$ cat src/rtl/tft_bus_arbiter_if.sv
// rtl/tft_bus_arbiter_if.sv - requester and tft_spi side signals shared through the TFT bus arbiter
interface tft_bus_arbiter_if #(
    parameter int NUM_REQ = 4
) ();
    localparam int IDW = (NUM_REQ > 1) ? $clog2(NUM_REQ) : 1;

    logic [NUM_REQ-1:0]   req;
    logic [8*NUM_REQ-1:0] req_data;
    logic [NUM_REQ-1:0]   req_dc;
    logic [NUM_REQ-1:0]   req_transmit;
    logic                 tft_busy;
    logic [7:0]           tft_data;
    logic                 tft_dc;
    logic                 tft_transmit;
    logic [NUM_REQ-1:0]   grant;
    logic [IDW-1:0]       grant_id;
    logic                 bus_idle;
    logic                 timeout_flag;
    logic [IDW-1:0]       timeout_id;

    modport master (
        output req, req_data, req_dc, req_transmit, tft_busy,
        input  tft_data, tft_dc, tft_transmit, grant, grant_id, bus_idle, timeout_flag, timeout_id
    );

    modport slave (
        input  req, req_data, req_dc, req_transmit, tft_busy,
        output tft_data, tft_dc, tft_transmit, grant, grant_id, bus_idle, timeout_flag, timeout_id
    );
endinterface

$ cat src/rtl/tft_bus_arbiter.sv
// rtl/tft_bus_arbiter.sv - non-preemptive arbiter sharing one tft_spi byte transmitter
module tft_bus_arbiter #(
    parameter int NUM_REQ     = 4,
    parameter int ROUND_ROBIN = 0,
    parameter int TIMEOUT     = 65535,
    parameter int GAP_CYCLES  = 1
) (
    input  logic             clk,
    input  logic             rst,
    tft_bus_arbiter_if.slave bus
);
    localparam int IDW   = (NUM_REQ > 1) ? $clog2(NUM_REQ) : 1;
    localparam int TW    = (TIMEOUT > 0) ? $clog2(TIMEOUT + 1) : 1;
    localparam int GAP_N = (GAP_CYCLES > 1) ? GAP_CYCLES : 1;
    localparam int GW    = (GAP_N > 1) ? $clog2(GAP_N) : 1;

    localparam logic [TW-1:0]  TMAX     = TW'(TIMEOUT);
    localparam logic [GW-1:0]  GLAST    = GW'(GAP_N - 1);
    localparam logic [IDW-1:0] LAST_RST = IDW'(NUM_REQ - 1);

    localparam logic [1:0] S_IDLE  = 2'd0;
    localparam logic [1:0] S_GRANT = 2'd1;
    localparam logic [1:0] S_DRAIN = 2'd2;
    localparam logic [1:0] S_GAP   = 2'd3;

    logic [1:0]         state_q, state_d;
    logic [NUM_REQ-1:0] grant_q, grant_d;
    logic [NUM_REQ-1:0] mask_q, mask_d;
    logic [IDW-1:0]     grant_id_q, grant_id_d;
    logic [IDW-1:0]     last_grant_q, last_grant_d;
    logic [IDW-1:0]     timeout_id_q, timeout_id_d;
    logic               timeout_flag_q, timeout_flag_d;
    logic               bus_idle_q, bus_idle_d;
    logic [TW-1:0]      wd_cnt_q, wd_cnt_d;
    logic [GW-1:0]      gap_cnt_q, gap_cnt_d;

    logic [NUM_REQ-1:0] cand;
    logic               win_found;
    logic [IDW-1:0]     win_id;
    logic               owner_req;
    logic               owner_tx;
    logic               wd_expire;
    int                 idx;

    assign cand      = bus.req & ~mask_q;
    assign owner_req = bus.req[grant_id_q];
    assign owner_tx  = bus.req_transmit[grant_id_q];

    // Rotating search starts just after the previous owner; fixed mode starts at index 0.
    always_comb begin
        win_found = 1'b0;
        win_id    = '0;
        idx       = 0;
        for (int k = 0; k < NUM_REQ; k++) begin
            idx = (ROUND_ROBIN != 0) ? ((int'(last_grant_q) + 1 + k) % NUM_REQ) : k;
            if (!win_found && cand[IDW'(idx)]) begin
                win_found = 1'b1;
                win_id    = IDW'(idx);
            end
        end
    end

    always_comb begin
        state_d        = state_q;
        grant_d        = grant_q;
        grant_id_d     = grant_id_q;
        last_grant_d   = last_grant_q;
        timeout_flag_d = timeout_flag_q;
        timeout_id_d   = timeout_id_q;
        mask_d         = mask_q & bus.req;
        wd_cnt_d       = wd_cnt_q;
        gap_cnt_d      = gap_cnt_q;
        wd_expire      = 1'b0;
        case (state_q)
            S_IDLE: begin
                if (win_found) begin
                    state_d      = S_GRANT;
                    grant_d      = NUM_REQ'(1) << win_id;
                    grant_id_d   = win_id;
                    last_grant_d = win_id;
                    wd_cnt_d     = '0;
                end
            end
            S_GRANT: begin
                if (owner_tx || bus.tft_busy) begin
                    wd_cnt_d = '0;
                end else if (wd_cnt_q != TMAX) begin
                    wd_cnt_d = wd_cnt_q + TW'(1);
                end
                wd_expire = (TIMEOUT != 0) && (wd_cnt_d == TMAX);
                // A release in the expiry cycle wins over the revoke.
                if (!owner_req) begin
                    state_d = S_DRAIN;
                    grant_d = '0;
                end else if (wd_expire) begin
                    state_d              = S_DRAIN;
                    grant_d              = '0;
                    timeout_flag_d       = 1'b1;
                    timeout_id_d         = grant_id_q;
                    mask_d[grant_id_q]   = 1'b1;
                end
            end
            S_DRAIN: begin
                if (!bus.tft_busy) begin
                    state_d   = S_GAP;
                    gap_cnt_d = '0;
                end
            end
            default: begin
                if (gap_cnt_q == GLAST) begin
                    state_d = S_IDLE;
                end else begin
                    gap_cnt_d = gap_cnt_q + GW'(1);
                end
            end
        endcase
        bus_idle_d = (state_d == S_IDLE);
    end

    always_ff @(posedge clk) begin
        if (rst) begin
            state_q        <= S_IDLE;
            grant_q        <= '0;
            grant_id_q     <= '0;
            last_grant_q   <= LAST_RST;
            timeout_flag_q <= 1'b0;
            timeout_id_q   <= '0;
            mask_q         <= '0;
            wd_cnt_q       <= '0;
            gap_cnt_q      <= '0;
            bus_idle_q     <= 1'b1;
        end else begin
            state_q        <= state_d;
            grant_q        <= grant_d;
            grant_id_q     <= grant_id_d;
            last_grant_q   <= last_grant_d;
            timeout_flag_q <= timeout_flag_d;
            timeout_id_q   <= timeout_id_d;
            mask_q         <= mask_d;
            wd_cnt_q       <= wd_cnt_d;
            gap_cnt_q      <= gap_cnt_d;
            bus_idle_q     <= bus_idle_d;
        end
    end

    always_comb begin
        bus.tft_data     = 8'h00;
        bus.tft_dc       = 1'b0;
        bus.tft_transmit = 1'b0;
        if (state_q == S_GRANT) begin
            bus.tft_data     = bus.req_data[{grant_id_q, 3'b000} +: 8];
            bus.tft_dc       = bus.req_dc[grant_id_q];
            bus.tft_transmit = owner_tx;
        end
    end

    assign bus.grant        = grant_q;
    assign bus.grant_id     = grant_id_q;
    assign bus.bus_idle     = bus_idle_q;
    assign bus.timeout_flag = timeout_flag_q;
    assign bus.timeout_id   = timeout_id_q;
endmodule

$ cat src/flat_wrapper.sv
// flat-port wrapper written by rule: the top's interface ports become plain ports
module tft_bus_arbiter_flat 
#(
    parameter int NUM_REQ     = 4,
    parameter int ROUND_ROBIN = 0,
    parameter int TIMEOUT     = 65535,
    parameter int GAP_CYCLES  = 1
)
  (clk, rst, bus_req, bus_req_data, bus_req_dc, bus_req_transmit, bus_tft_busy, bus_tft_data, bus_tft_dc, bus_tft_transmit, bus_grant, bus_grant_id, bus_bus_idle, bus_timeout_flag, bus_timeout_id);
  tft_bus_arbiter_if #(.NUM_REQ(NUM_REQ)) bus_i ();
  input  logic clk;
  input  logic rst;
  input wire logic [$bits(bus_i.req)-1:0] bus_req;
  input wire logic [$bits(bus_i.req_data)-1:0] bus_req_data;
  input wire logic [$bits(bus_i.req_dc)-1:0] bus_req_dc;
  input wire logic [$bits(bus_i.req_transmit)-1:0] bus_req_transmit;
  input wire logic [$bits(bus_i.tft_busy)-1:0] bus_tft_busy;
  output wire logic [$bits(bus_i.tft_data)-1:0] bus_tft_data;
  output wire logic [$bits(bus_i.tft_dc)-1:0] bus_tft_dc;
  output wire logic [$bits(bus_i.tft_transmit)-1:0] bus_tft_transmit;
  output wire logic [$bits(bus_i.grant)-1:0] bus_grant;
  output wire logic [$bits(bus_i.grant_id)-1:0] bus_grant_id;
  output wire logic [$bits(bus_i.bus_idle)-1:0] bus_bus_idle;
  output wire logic [$bits(bus_i.timeout_flag)-1:0] bus_timeout_flag;
  output wire logic [$bits(bus_i.timeout_id)-1:0] bus_timeout_id;
  assign bus_i.req = bus_req;
  assign bus_i.req_data = bus_req_data;
  assign bus_i.req_dc = bus_req_dc;
  assign bus_i.req_transmit = bus_req_transmit;
  assign bus_i.tft_busy = bus_tft_busy;
  assign bus_tft_data = bus_i.tft_data;
  assign bus_tft_dc = bus_i.tft_dc;
  assign bus_tft_transmit = bus_i.tft_transmit;
  assign bus_grant = bus_i.grant;
  assign bus_grant_id = bus_i.grant_id;
  assign bus_bus_idle = bus_i.bus_idle;
  assign bus_timeout_flag = bus_i.timeout_flag;
  assign bus_timeout_id = bus_i.timeout_id;
  tft_bus_arbiter #(.NUM_REQ(NUM_REQ), .ROUND_ROBIN(ROUND_ROBIN), .TIMEOUT(TIMEOUT), .GAP_CYCLES(GAP_CYCLES)) u_core (.clk(clk), .rst(rst), .bus(bus_i));
endmodule
$ cat config.mk
export PLATFORM = ihp-sg13g2
export DESIGN_NAME = tft_bus_arbiter_flat
export DESIGN_NICKNAME = d
export VERILOG_FILES = /design/src/rtl/tft_bus_arbiter_if.sv /design/src/rtl/tft_bus_arbiter.sv /design/src/flat_wrapper.sv
export SDC_FILE = /design/constraint.sdc
export NUM_CORES = 1
export LEC_CHECK = 0
export ABC_AREA = 0
export ABC_CLOCK_PERIOD_IN_PS = 2500
export BUFFER_PORTS_ARGS = -buffer_cell sg13g2_buf_2
export CORE_MARGIN = 25
export CORE_UTILIZATION = 30
export DETAILED_ROUTE_END_ITERATION = 6
export SLEW_MARGIN = 20
export SYNTH_ARGS = -nofsm -noshare
export SYNTH_HDL_FRONTEND = slang
export SYNTH_SLANG_ARGS = --single-unit
$ cat constraint.sdc
create_clock -name clk -period 2.5 [get_ports clk]
set_input_delay 0.625 -clock clk [delete_from_list [all_inputs] [get_ports clk]]
set_output_delay 0.625 -clock clk [all_outputs]
set_load 0.02 [all_outputs]
==> metrics, run 1 <==
status=finished, final reports clean; vias per cell=~5.6; Worst path max stage delay=0.21 ns; post-synth top area share=40.2%; crit path DAT=1.10 ns; vias in the first global route=1704; Synthesis Warnings=1; Clock Skew=0.00294 ns; max-fanout violation count=0; die area=0.0233 mm2; final hold vios=0; Final setup viols=0; count leader, synth=a21oi_1; GR Util All Layers=3.69%; std cell rows=26; drt pass-1 iters=4; Seq/Total Area, Yosys=40.2%; antenna violations before repair=0; initial drt markers=between 80 and 90; Commonest cells post-synth=a21oi_1, o21ai_1, nand2_1, dfrbpq_1, nor2_1; Via Count=~1700; total power draw=883 uW; most frequent CP cell=buf_1; Netlist cell types=33; final hold slack=0.290 ns; DRT antenna net count=0; Hold Crit Class=reg2reg; Worst R2R Path Depth=6; Synth area leaders=dfrbpq_1, a21oi_1, o21ai_1; tap cells=0; Area after DPL=roughly 0.0037 mm2; Skew-Pair Late Insertion Delay=0.20 ns; unrepaired setup endpoints after global routing=no; Critical Path Sink Type=output pin; Initial Util=31.5%; final period utilization=68.9%; drt total wl=6450 um; synthesis-stage register bit count=26; Required @ worst endpoint=1.88 ns; largest net degree at the start of global routing=9; Post-Synthesis Cells=236; Resized Gates After CTS=0; leak pwr=402 nW; Core Area=0.0100 mm2; CTS Buf Count=5; GR Overflow Total=0; Syn Area/Cell=about 13 um2; WL/cell=around 21 um; MaxCap Viol Count=0; mapped cell area=between 0.003 and 0.004 mm2; global-route wire length before repair=10100 um; Worst VDD drop=0.00310 V; I/O pin count=67; Die Width=153 um; Synth area leader=dfrbpq_1; Design Area, Final=0.00376 mm2; CTS tree=done; CP Launch Type=flop; Final Wtd Congestion=between 0.5 and 0.6; layout cell share with drive strength beyond 1=17.6%; Fin Setup TNS=0 ns; Residual DRC=0; Post-CTS Setup Inserts=0; synthesis-to-layout area growth=18.8%; Sink Count=26; Cell Pwr Density=235 mW/mm2; # diodes=0; Die H=153 um; clk buf depth=2; Slew @ Worst Pin=0.309 ns; fin crit period=1.72 ns; CTS clk-pin slew, worst paths=0.05 ns; Post-DP HPWL=5140 um; Placed Cells=300; Root Driver=buf_4; cts hold-fix bufs=0; Non-Filler Instances=~310; Final #Nets=354; Worst Hold Path Cells=2; Slowest cell on crit path=dfrbpq_1; input/output buffers=40; Primary FF master, synth=dfrbpq_1; Crit Path Class=reg2out; maximum clock frequency=581 MHz; final slew viol count=0; relative slew slack=87.7%; Fill cells=663; CP cell instances=buf_1 > inv_1 > buf_1 > nand2_1 > a21oi_1 > buf_2; CTS H-tree depth=2; worst-path fanout max=8
-- critical path, delay by kind of cell (launching register included) --
| family | cells | cell delay [ns] |
|---|---|---|
| AO/OA/AOI/OAI | 1 | 0.08 |
| AND/OR/NAND/NOR | 1 | 0.07 |
| buffers and inverters | 4 | 0.54 |
| flip-flops | 1 | 0.21 |
-- cells in the final DEF, fill, tap and decap left out --
master    count
a21o_1        4
a21oi_1      41
a21oi_2       2
a22oi_1       1
and2_1        4
and3_1        2
and4_1        1
and4_2        1
buf_1        14
buf_2        40
buf_4         5
dfrbpq_1     26
inv_1        13
mux2_1        1
mux2_2        1
nand2_1      27
nand2_2       1
nand2b_1      6
nand3_1       8
nand4_1       4
nor2_1       21
nor2b_1       5
nor3_1       10
nor4_1        1
nor4_2        2
o21ai_1      30
or2_2         1
or3_1         2
or3_2         1
or4_1         1
tiehi        26
tielo         4
xor2_1        1
-- worst paths after layout --
check / to / slack (ns) / from
hold reg to reg: u_core.mask_q[0]$_SDFF_PP0_ / 0.29 / u_core.mask_q[0]$_SDFF_PP0_
setup / recovery: bus_tft_data[7] / 0.78 / u_core.bus.grant_id[0]$_SDFFE_PP0P_
setup reg to reg: u_core.wd_cnt_q[12]$_SDFFE_PP0P_ / 0.78 / u_core.wd_cnt_q[0]$_SDFFE_PP0P_
hold / removal: u_core.mask_q[0]$_SDFF_PP0_ / 0.29 / u_core.mask_q[0]$_SDFF_PP0_
-- layout make-up --
| type | count | area, um2 | area share [%] |
|---|---|---|---|
| Clock inverter | 2 | 10.9 | 0.289 |
| Sequential cell | 26 | 1270 | 33.8 |
| Inverter | 11 | 59.9 | 1.59 |
| Timing Repair Buffer | 54 | 464 | 12.3 |
| Tie cell | 30 | 218 | 5.78 |
| Clock buffer | 5 | 72.6 | 1.93 |
| Multi-Input combinational cell | 179 | 1670 | 44.2 |
-- metal layers --
metal | vias up | track usage (%) | wire [um]
Metal5 | - | 0 | 0
Metal4 | 0 | 0 | 57
Metal3 | 14 | 5.81 | 2820
Metal2 | 769 | 9.36 | 3570
Metal1 | 944 | - | -
-- cell families after synthesis --
family          synth area share, %
xor+xnor                      0.458
buf+inv                        6.76
compound gates                 23.2
other cells                   0.458
simple gates                   27.7
flops                          40.2
mux                            1.20
-- registers in the layout, indices dropped and copies added (netlist names) --
signal / count
u_core.bus.bus_idle: 1
u_core.bus.grant: 2
u_core.bus.grant_id: 1
u_core.bus.timeout_flag: 1
u_core.bus.timeout_id: 1
u_core.mask_q: 2
u_core.state_q: 2
u_core.wd_cnt_q: 16
-- metrics by stage --
step | worst slack (ns) | util, %
4_1_cts | 0.748 | 37.5
3_3_place_gp | 0.724 | 36.6
2_1_floorplan | 0.907 | -
6_report | 0.777 | 37.5
5_1_grt | 0.644 | 37.5
3_5_place_dp | 0.703 | 36.6
-- power by group --
| part | switching, mW | internal, mW |
|---|---|---|
| Clock | 0.0931 | 0.0765 |
| Combinational | 0.0828 | 0.0506 |
| Sequential | 0.00660 | 0.573 |
Note: power is estimated with default switching activity, not from simulation.
==> run 2, diff against run 1 <==
--- a/config.mk
+++ b/config.mk
@@ -6,7 +6,7 @@
 export NUM_CORES = 1
 export LEC_CHECK = 0
 export ABC_AREA = 0
-export ABC_CLOCK_PERIOD_IN_PS = 2500
+export ABC_CLOCK_PERIOD_IN_PS = 1700
 export BUFFER_PORTS_ARGS = -buffer_cell sg13g2_buf_2
 export CORE_MARGIN = 25
 export CORE_UTILIZATION = 30
==> constraint.sdc (replaced) <==
create_clock -name clk -period 1.7 [get_ports clk]
set_input_delay 0.425 -clock clk [delete_from_list [all_inputs] [get_ports clk]]
set_output_delay 0.425 -clock clk [all_outputs]
set_load 0.02 [all_outputs]
==> metrics, run 2 (same netlist as run 1, synthesis figures left out) <==
status=finished, final reports clean (unchanged); antenna violations before repair=0 (unchanged); Slew @ Worst Pin=0.281 ns (was 0.309 ns); CTS tree=done (unchanged); worst-path fanout max=8 (unchanged); Hold Crit Class=reg2reg (unchanged); crit path DAT=1.65 ns (was 1.10 ns); Clock Skew=0.00448 ns (was 0.00294 ns); reg-to-reg slack, setup=0.12 ns (was 0.78 ns); Worst Hold Path Cells=2 (unchanged); CP cell instances=nand3_1 > or3_2 > nor2_1 > buf_2 > o21ai_1 > a21oi_1 (was buf_1 > inv_1 > buf_1 > nand2_1 > a21oi_1 > buf_2); CTS H-tree depth=2 (unchanged); Residual DRC=0 (unchanged); CTS clk-pin slew, worst paths=0.05 ns (about the same); CP delay by family, top=simple AND/OR/NAND/NOR gates (was buffers and inverters); DRT antenna net count=0 (unchanged); max FFs per register=16 (unchanged); synthesis-to-layout area growth=19.9% (was 18.8%); Final Wtd Congestion=0.523 (about the same); Post-DP HPWL=5400 um (was 5140 um); vias in the first global route=1720 (was 1704); Required @ worst endpoint=1.77 ns (was 1.88 ns); # diodes=0 (unchanged); commonest non-fill, non-tap cells in the layout=buf_2, a21oi_1, o21ai_1 (was a21oi_1, buf_2, o21ai_1); final worst setup slack=0.124 ns (was 0.777 ns); initial drt markers=47 (was 83); MaxCap Viol Count=0 (unchanged); CP Launch Type=flop (unchanged); Via Count=1717 (was 1727); tap cells=0 (unchanged); worst reg2reg startpoint=u_core.wd_cnt_q[1]$_SDFFE_PP0P_ (was u_core.wd_cnt_q[0]$_SDFFE_PP0P_); vias per cell=5.52 (was 5.63); Post-CTS Setup Inserts=0 (unchanged); Root Driver=buf_4 (unchanged); input/output buffers=40 (unchanged); final slew viol count=0 (unchanged); Skew-Pair Late Insertion Delay=0.20 ns (about the same); layout cell share with drive strength beyond 1=18.0% (was 17.6%); max-fanout violation count=0 (unchanged); Slowest cell on crit path=or3_2 (was dfrbpq_1); final period utilization=92.7%; std cell rows=26 (unchanged); Final setup viols=0 (unchanged); fin crit period=1.58 ns; reg2reg end=u_core.wd_cnt_q[2]$_SDFFE_PP0P_ (was u_core.wd_cnt_q[12]$_SDFFE_PP0P_); Critical Path Sink Type=flop (was output pin); Die H=153 um (unchanged); clk buf depth=2 (unchanged); Largest Register=u_core.wd_cnt_q (unchanged); Cell Pwr Density=344 mW/mm2 (was 235 mW/mm2); Initial Util=31.5% (unchanged); CTS Buf Count=5 (unchanged); largest net degree at the start of global routing=9 (unchanged); WL/cell=21.8 um (was 21.0 um); GR Util All Layers=3.84% (was 3.69%); Bufs and invs on worst path=1 (was 4); GR Overflow Total=0 (unchanged); leak pwr=398 nW (was 402 nW); Die Width=153 um (unchanged); Final #Nets=358 (was 354); cts hold-fix bufs=0 (unchanged); die area=0.0233 mm2 (unchanged); unrepaired setup endpoints after global routing=no (unchanged); Worst R2R Path Depth=6 (unchanged); drt total wl=6780 um (was 6450 um); drt pass-1 iters=4 (unchanged); Sink Count=26 (unchanged); Fill cells=683 (was 663); Worst path max stage delay=0.28 ns (was 0.21 ns); relative slew slack=88.8% (was 87.7%); Fin Setup TNS=0 ns (unchanged); commonest non-fill, non-tap cell in the layout=buf_2 (was a21oi_1); Core Area=0.0100 mm2 (unchanged); Crit Path Class=reg2reg (was reg2out); Hold Crit Endpoint=u_core.bus.timeout_flag$_SDFFE_PP0P_ (was u_core.mask_q[0]$_SDFF_PP0_); hold_sp=u_core.bus.timeout_flag$_SDFFE_PP0P_ (was u_core.mask_q[0]$_SDFF_PP0_); global-route wire length before repair=10500 um (was 10100 um); dpl ws=0.124 ns (was 0.703 ns); maximum clock frequency=635 MHz; I/O pin count=67 (unchanged); Worst VDD drop=0.00271 V (was 0.00310 V); final hold vios=0 (unchanged)
run 2: cell types whose count changed in the layout (fill, tap and decap cells not counted), sizes merged:
cell and change:
buf +4
run 2: per-stage QoR:
stage               area (um2)  hold slack, ns  power (mW)  instances  util, %
detailed placement        3710           0.276        1.06        304     36.9
floorplan                 3370           0.262       0.992        264        -
global placement          3710           0.271        1.06        304     36.9
global route              3800           0.306        1.36        311     37.8
finish                    3800           0.290        1.30        311     37.8
CTS                       3800           0.291        1.31        311     37.8
run 2: routing by layer:
| layer | up-vias | routed length, um | track usage, % |
|---|---|---|---|
| Metal1 | 951 | - | - |
| Metal2 | 752 | 3880 | 9.91 |
| Metal3 | 14 | 2840 | 5.89 |
| Metal4 | 0 | 67 | 0 |
| Metal5 | - | 0 | 0 |
run 2: worst max path at each step:
stage	start	endpoint	slack (ns)	depth (start not counted)
2_1_floorplan	bus_req_transmit[0]	u_core.bus.timeout_id[0]$_SDFFE_PP0P_	0.31	6
3_3_place_gp	bus_req_transmit[1]	u_core.bus.timeout_id[0]$_SDFFE_PP0P_	0.17	7
3_5_place_dp	bus_req_transmit[1]	u_core.bus.timeout_id[0]$_SDFFE_PP0P_	0.12	7
4_1_cts	u_core.state_q[1]$_SDFF_PP0_	bus_tft_data[4]	0.1	6
5_1_grt	u_core.wd_cnt_q[1]$_SDFFE_PP0P_	u_core.state_q[1]$_SDFF_PP0_	0.008	6
6_report	u_core.wd_cnt_q[1]$_SDFFE_PP0P_	u_core.wd_cnt_q[2]$_SDFFE_PP0P_	0.12	6
run 2: repair_timing:
item / in CTS / in global routing
endpoints found under the hold margin: 0 / 0
endpoints found under the setup margin: 0 / 1
resized for setup: 0 / 1
run 2: layout make-up:
cell class	count	area, um2	share of cell area, %
tie	30	218	5.73
inverter	11	59.9	1.58
timing repair buffer	58	497	13.1
clock inverter	2	10.9	0.287
clock buffer	5	72.6	1.91
sequential	26	1270	33.5
multi-input combinational	179	1670	43.9
run 2: worst min-delay path: stages, from the launching register on:
cell and delay, ns:
dfrbpq_1 0.19, a21oi_1 0.05, nor2_1 0.03
run 2: power breakdown:
group,switching [mW],internal (mW)
clock network,0.138,0.113
logic,0.126,0.0759
registers,0.00859,0.843
==> run 3, diff against run 2 <==
--- a/config.mk
+++ b/config.mk
@@ -9,8 +9,9 @@
 export ABC_CLOCK_PERIOD_IN_PS = 1700
 export BUFFER_PORTS_ARGS = -buffer_cell sg13g2_buf_2
 export CORE_MARGIN = 25
-export CORE_UTILIZATION = 30
+export CORE_UTILIZATION = 38
 export DETAILED_ROUTE_END_ITERATION = 6
+export SKIP_CTS_REPAIR_TIMING = 1
 export SLEW_MARGIN = 20
 export SYNTH_ARGS = -nofsm -noshare
 export SYNTH_HDL_FRONTEND = slang
==> metrics, run 3 (same netlist as run 1, synthesis figures left out) <==
maximum clock frequency=667 MHz (was 635 MHz); switching pwr=268 uW (was 273 uW); Reg power frac=65.6% (was 65.3%); Hold Crit Class=reg2reg (unchanged); CTS Buf Count=5 (unchanged); final hold vios=0 (unchanged); fin crit period=1.50 ns (was 1.58 ns); Clock Skew=0.00456 ns (was 0.00448 ns); total power draw=1.30 mW (about the same); Worst R2R Path Depth=6 (unchanged); Sink Count=26 (unchanged); largest net degree at the start of global routing=9 (unchanged); DRT antenna net count=0 (unchanged); Crit Path Class=reg2out (was reg2reg); reg2reg end=u_core.wd_cnt_q[6]$_SDFFE_PP0P_ (was u_core.wd_cnt_q[2]$_SDFFE_PP0P_); Skew-Pair Late Insertion Delay=0.20 ns (about the same); Hold Crit Endpoint=u_core.mask_q[0]$_SDFF_PP0_ (was u_core.bus.timeout_flag$_SDFFE_PP0P_); Final Wtd Congestion=0.547 (was 0.523); switching share of power=20.6% (was 20.9%); initial drt markers=116 (was 47); # diodes=0 (unchanged); Slew @ Worst Pin=0.342 ns (was 0.281 ns); Critical Path Sink Type=output pin (was flop); input/output buffers=40 (unchanged); Initial Util=40.2% (was 31.5%); reg-to-reg slack, setup=0.23 ns (was 0.12 ns); Die Width=141 um (was 153 um); final slew viol count=0 (unchanged); Cell Pwr Density=342 mW/mm2 (was 344 mW/mm2); hold_sp=u_core.mask_q[0]$_SDFF_PP0_ (was u_core.bus.timeout_flag$_SDFFE_PP0P_); layout cell share with drive strength beyond 1=18.0% (unchanged); Fill cells=495 (was 683); Core Area=0.00789 mm2 (was 0.0100 mm2); Final #Nets=358 (unchanged); Via Count=1711 (was 1717); Root Driver=buf_4 (unchanged); Final setup viols=0 (unchanged); worst-path fanout max=8 (unchanged); CTS clk-pin slew, worst paths=0.05 ns (about the same); Placed Cells=304 (unchanged); std cell rows=23 (was 26); leak pwr=266 nW (was 398 nW); max-fanout violation count=0 (unchanged); Required @ worst endpoint=1.27 ns (was 1.77 ns); CTS H-tree depth=2 (unchanged); MaxCap Viol Count=0 (unchanged); commonest non-fill, non-tap cells in the layout=buf_2, a21oi_1, o21ai_1 (unchanged); tap cells=0 (unchanged); synthesis-to-layout area growth=19.9% (unchanged); WL/cell=20.8 um (was 21.8 um); worst reg2reg startpoint=u_core.wd_cnt_q[3]$_SDFFE_PP0P_ (was u_core.wd_cnt_q[1]$_SDFFE_PP0P_); global-route wire length before repair=9890 um (was 10500 um); final period utilization=88.2% (was 92.7%); Power Internal=1.03 mW (about the same); Residual DRC=0 (unchanged); final hold slack=0.290 ns (about the same); Worst Hold Path Cells=2 (unchanged); relative slew slack=86.4% (was 88.8%); Clock Power Share=19.1% (was 19.2%); Worst VDD drop=0.00375 V (was 0.00271 V); vias per cell=5.50 (was 5.52); GR Util All Layers=4.35% (was 3.84%); I/O pin count=67 (unchanged); unrepaired setup endpoints after global routing=no (unchanged); antenna violations before repair=0 (unchanged); die area=0.0200 mm2 (was 0.0233 mm2); Post-DP HPWL=5230 um (was 5400 um); drt pass-1 iters=4 (unchanged); status=finished, final reports clean (unchanged); Largest Register=u_core.wd_cnt_q (unchanged); drt total wl=6450 um (was 6780 um); max FFs per register=16 (unchanged); Fin Setup TNS=0 ns (unchanged); commonest non-fill, non-tap cell in the layout=buf_2 (unchanged); GR Overflow Total=0 (unchanged); Design Area, Final=0.00380 mm2 (unchanged); Area after DPL=0.00371 mm2 (about the same); clk buf depth=2 (unchanged); vias in the first global route=1623 (was 1720); Non-Filler Instances=311 (unchanged); CTS tree=done (unchanged); crit path DAT=1.07 ns (was 1.65 ns); Logic pwr share=15.3% (was 15.5%); Die H=141 um (was 153 um); CP Launch Type=flop (unchanged)
## run 3: power groups by stage
stage | Combinational [mW] | Clock, mW | Sequential (mW)
finish | 0.199 | 0.249 | 0.852
global placement | 0.196 | 0 | 0.864
detailed placement | 0.198 | 0 | 0.864
global route | 0.219 | 0.287 | 0.852
CTS | 0.199 | 0.262 | 0.851
floorplan | 0.125 | 0 | 0.867
## run 3: stage by stage
step                      util (%)  setup slack, ns
after detailed placement      47.1            0.152
after floorplan                  -            0.307
after CTS                     48.1            0.191
after global placement        47.1            0.171
final                         48.1            0.200
after global routing          48.1           0.0785
## run 3: per-layer routing
layer   GRT usage [%]  part of all wire, %  routed length, um  vias to the layer above
Metal1              -                    -                  -                      948
Metal2           10.7                   54               3490                      741
Metal3           7.08                   44               2850                       22
Metal4              0                  1.9                122                        0
Metal5              0                    0                  0                        -
## run 3: area by class of cell
cell class	count	area, um2	share of cell area [%]
clock inverters	2	10.9	0.287
multi-input cells	179	1670	43.9
tie cells	30	218	5.73
flip-flops and latches	26	1270	33.5
repair buffers	58	497	13.1
clock buffers	5	72.6	1.91
inverters	11	59.9	1.58
## run 3: worst max path at each step
| stage | startpoint | endpoint | cells past startpoint |
|---|---|---|---|
| after detailed placement | bus_req_transmit[1] | u_core.bus.timeout_id[0]$_SDFFE_PP0P_ | 7 |
| after CTS | u_core.state_q[1]$_SDFF_PP0_ | bus_tft_data[3] | 5 |
| after global placement | bus_req_transmit[1] | u_core.bus.timeout_id[0]$_SDFFE_PP0P_ | 7 |
| final | u_core.state_q[1]$_SDFF_PP0_ | bus_tft_data[3] | 5 |
| after global routing | u_core.wd_cnt_q[5]$_SDFFE_PP0P_ | u_core.wd_cnt_q[10]$_SDFFE_PP0P_ | 6 |
| after floorplan | bus_req_transmit[0] | u_core.bus.timeout_id[0]$_SDFFE_PP0P_ | 6 |
## run 3: worst max-delay path, cell delays in order, from the launching register on
cell	delay, ns
dfrbpq_1	0.24
inv_1	0.10
nand2_2	0.15
buf_1	0.17
a21oi_1	0.09
buf_2	0.12
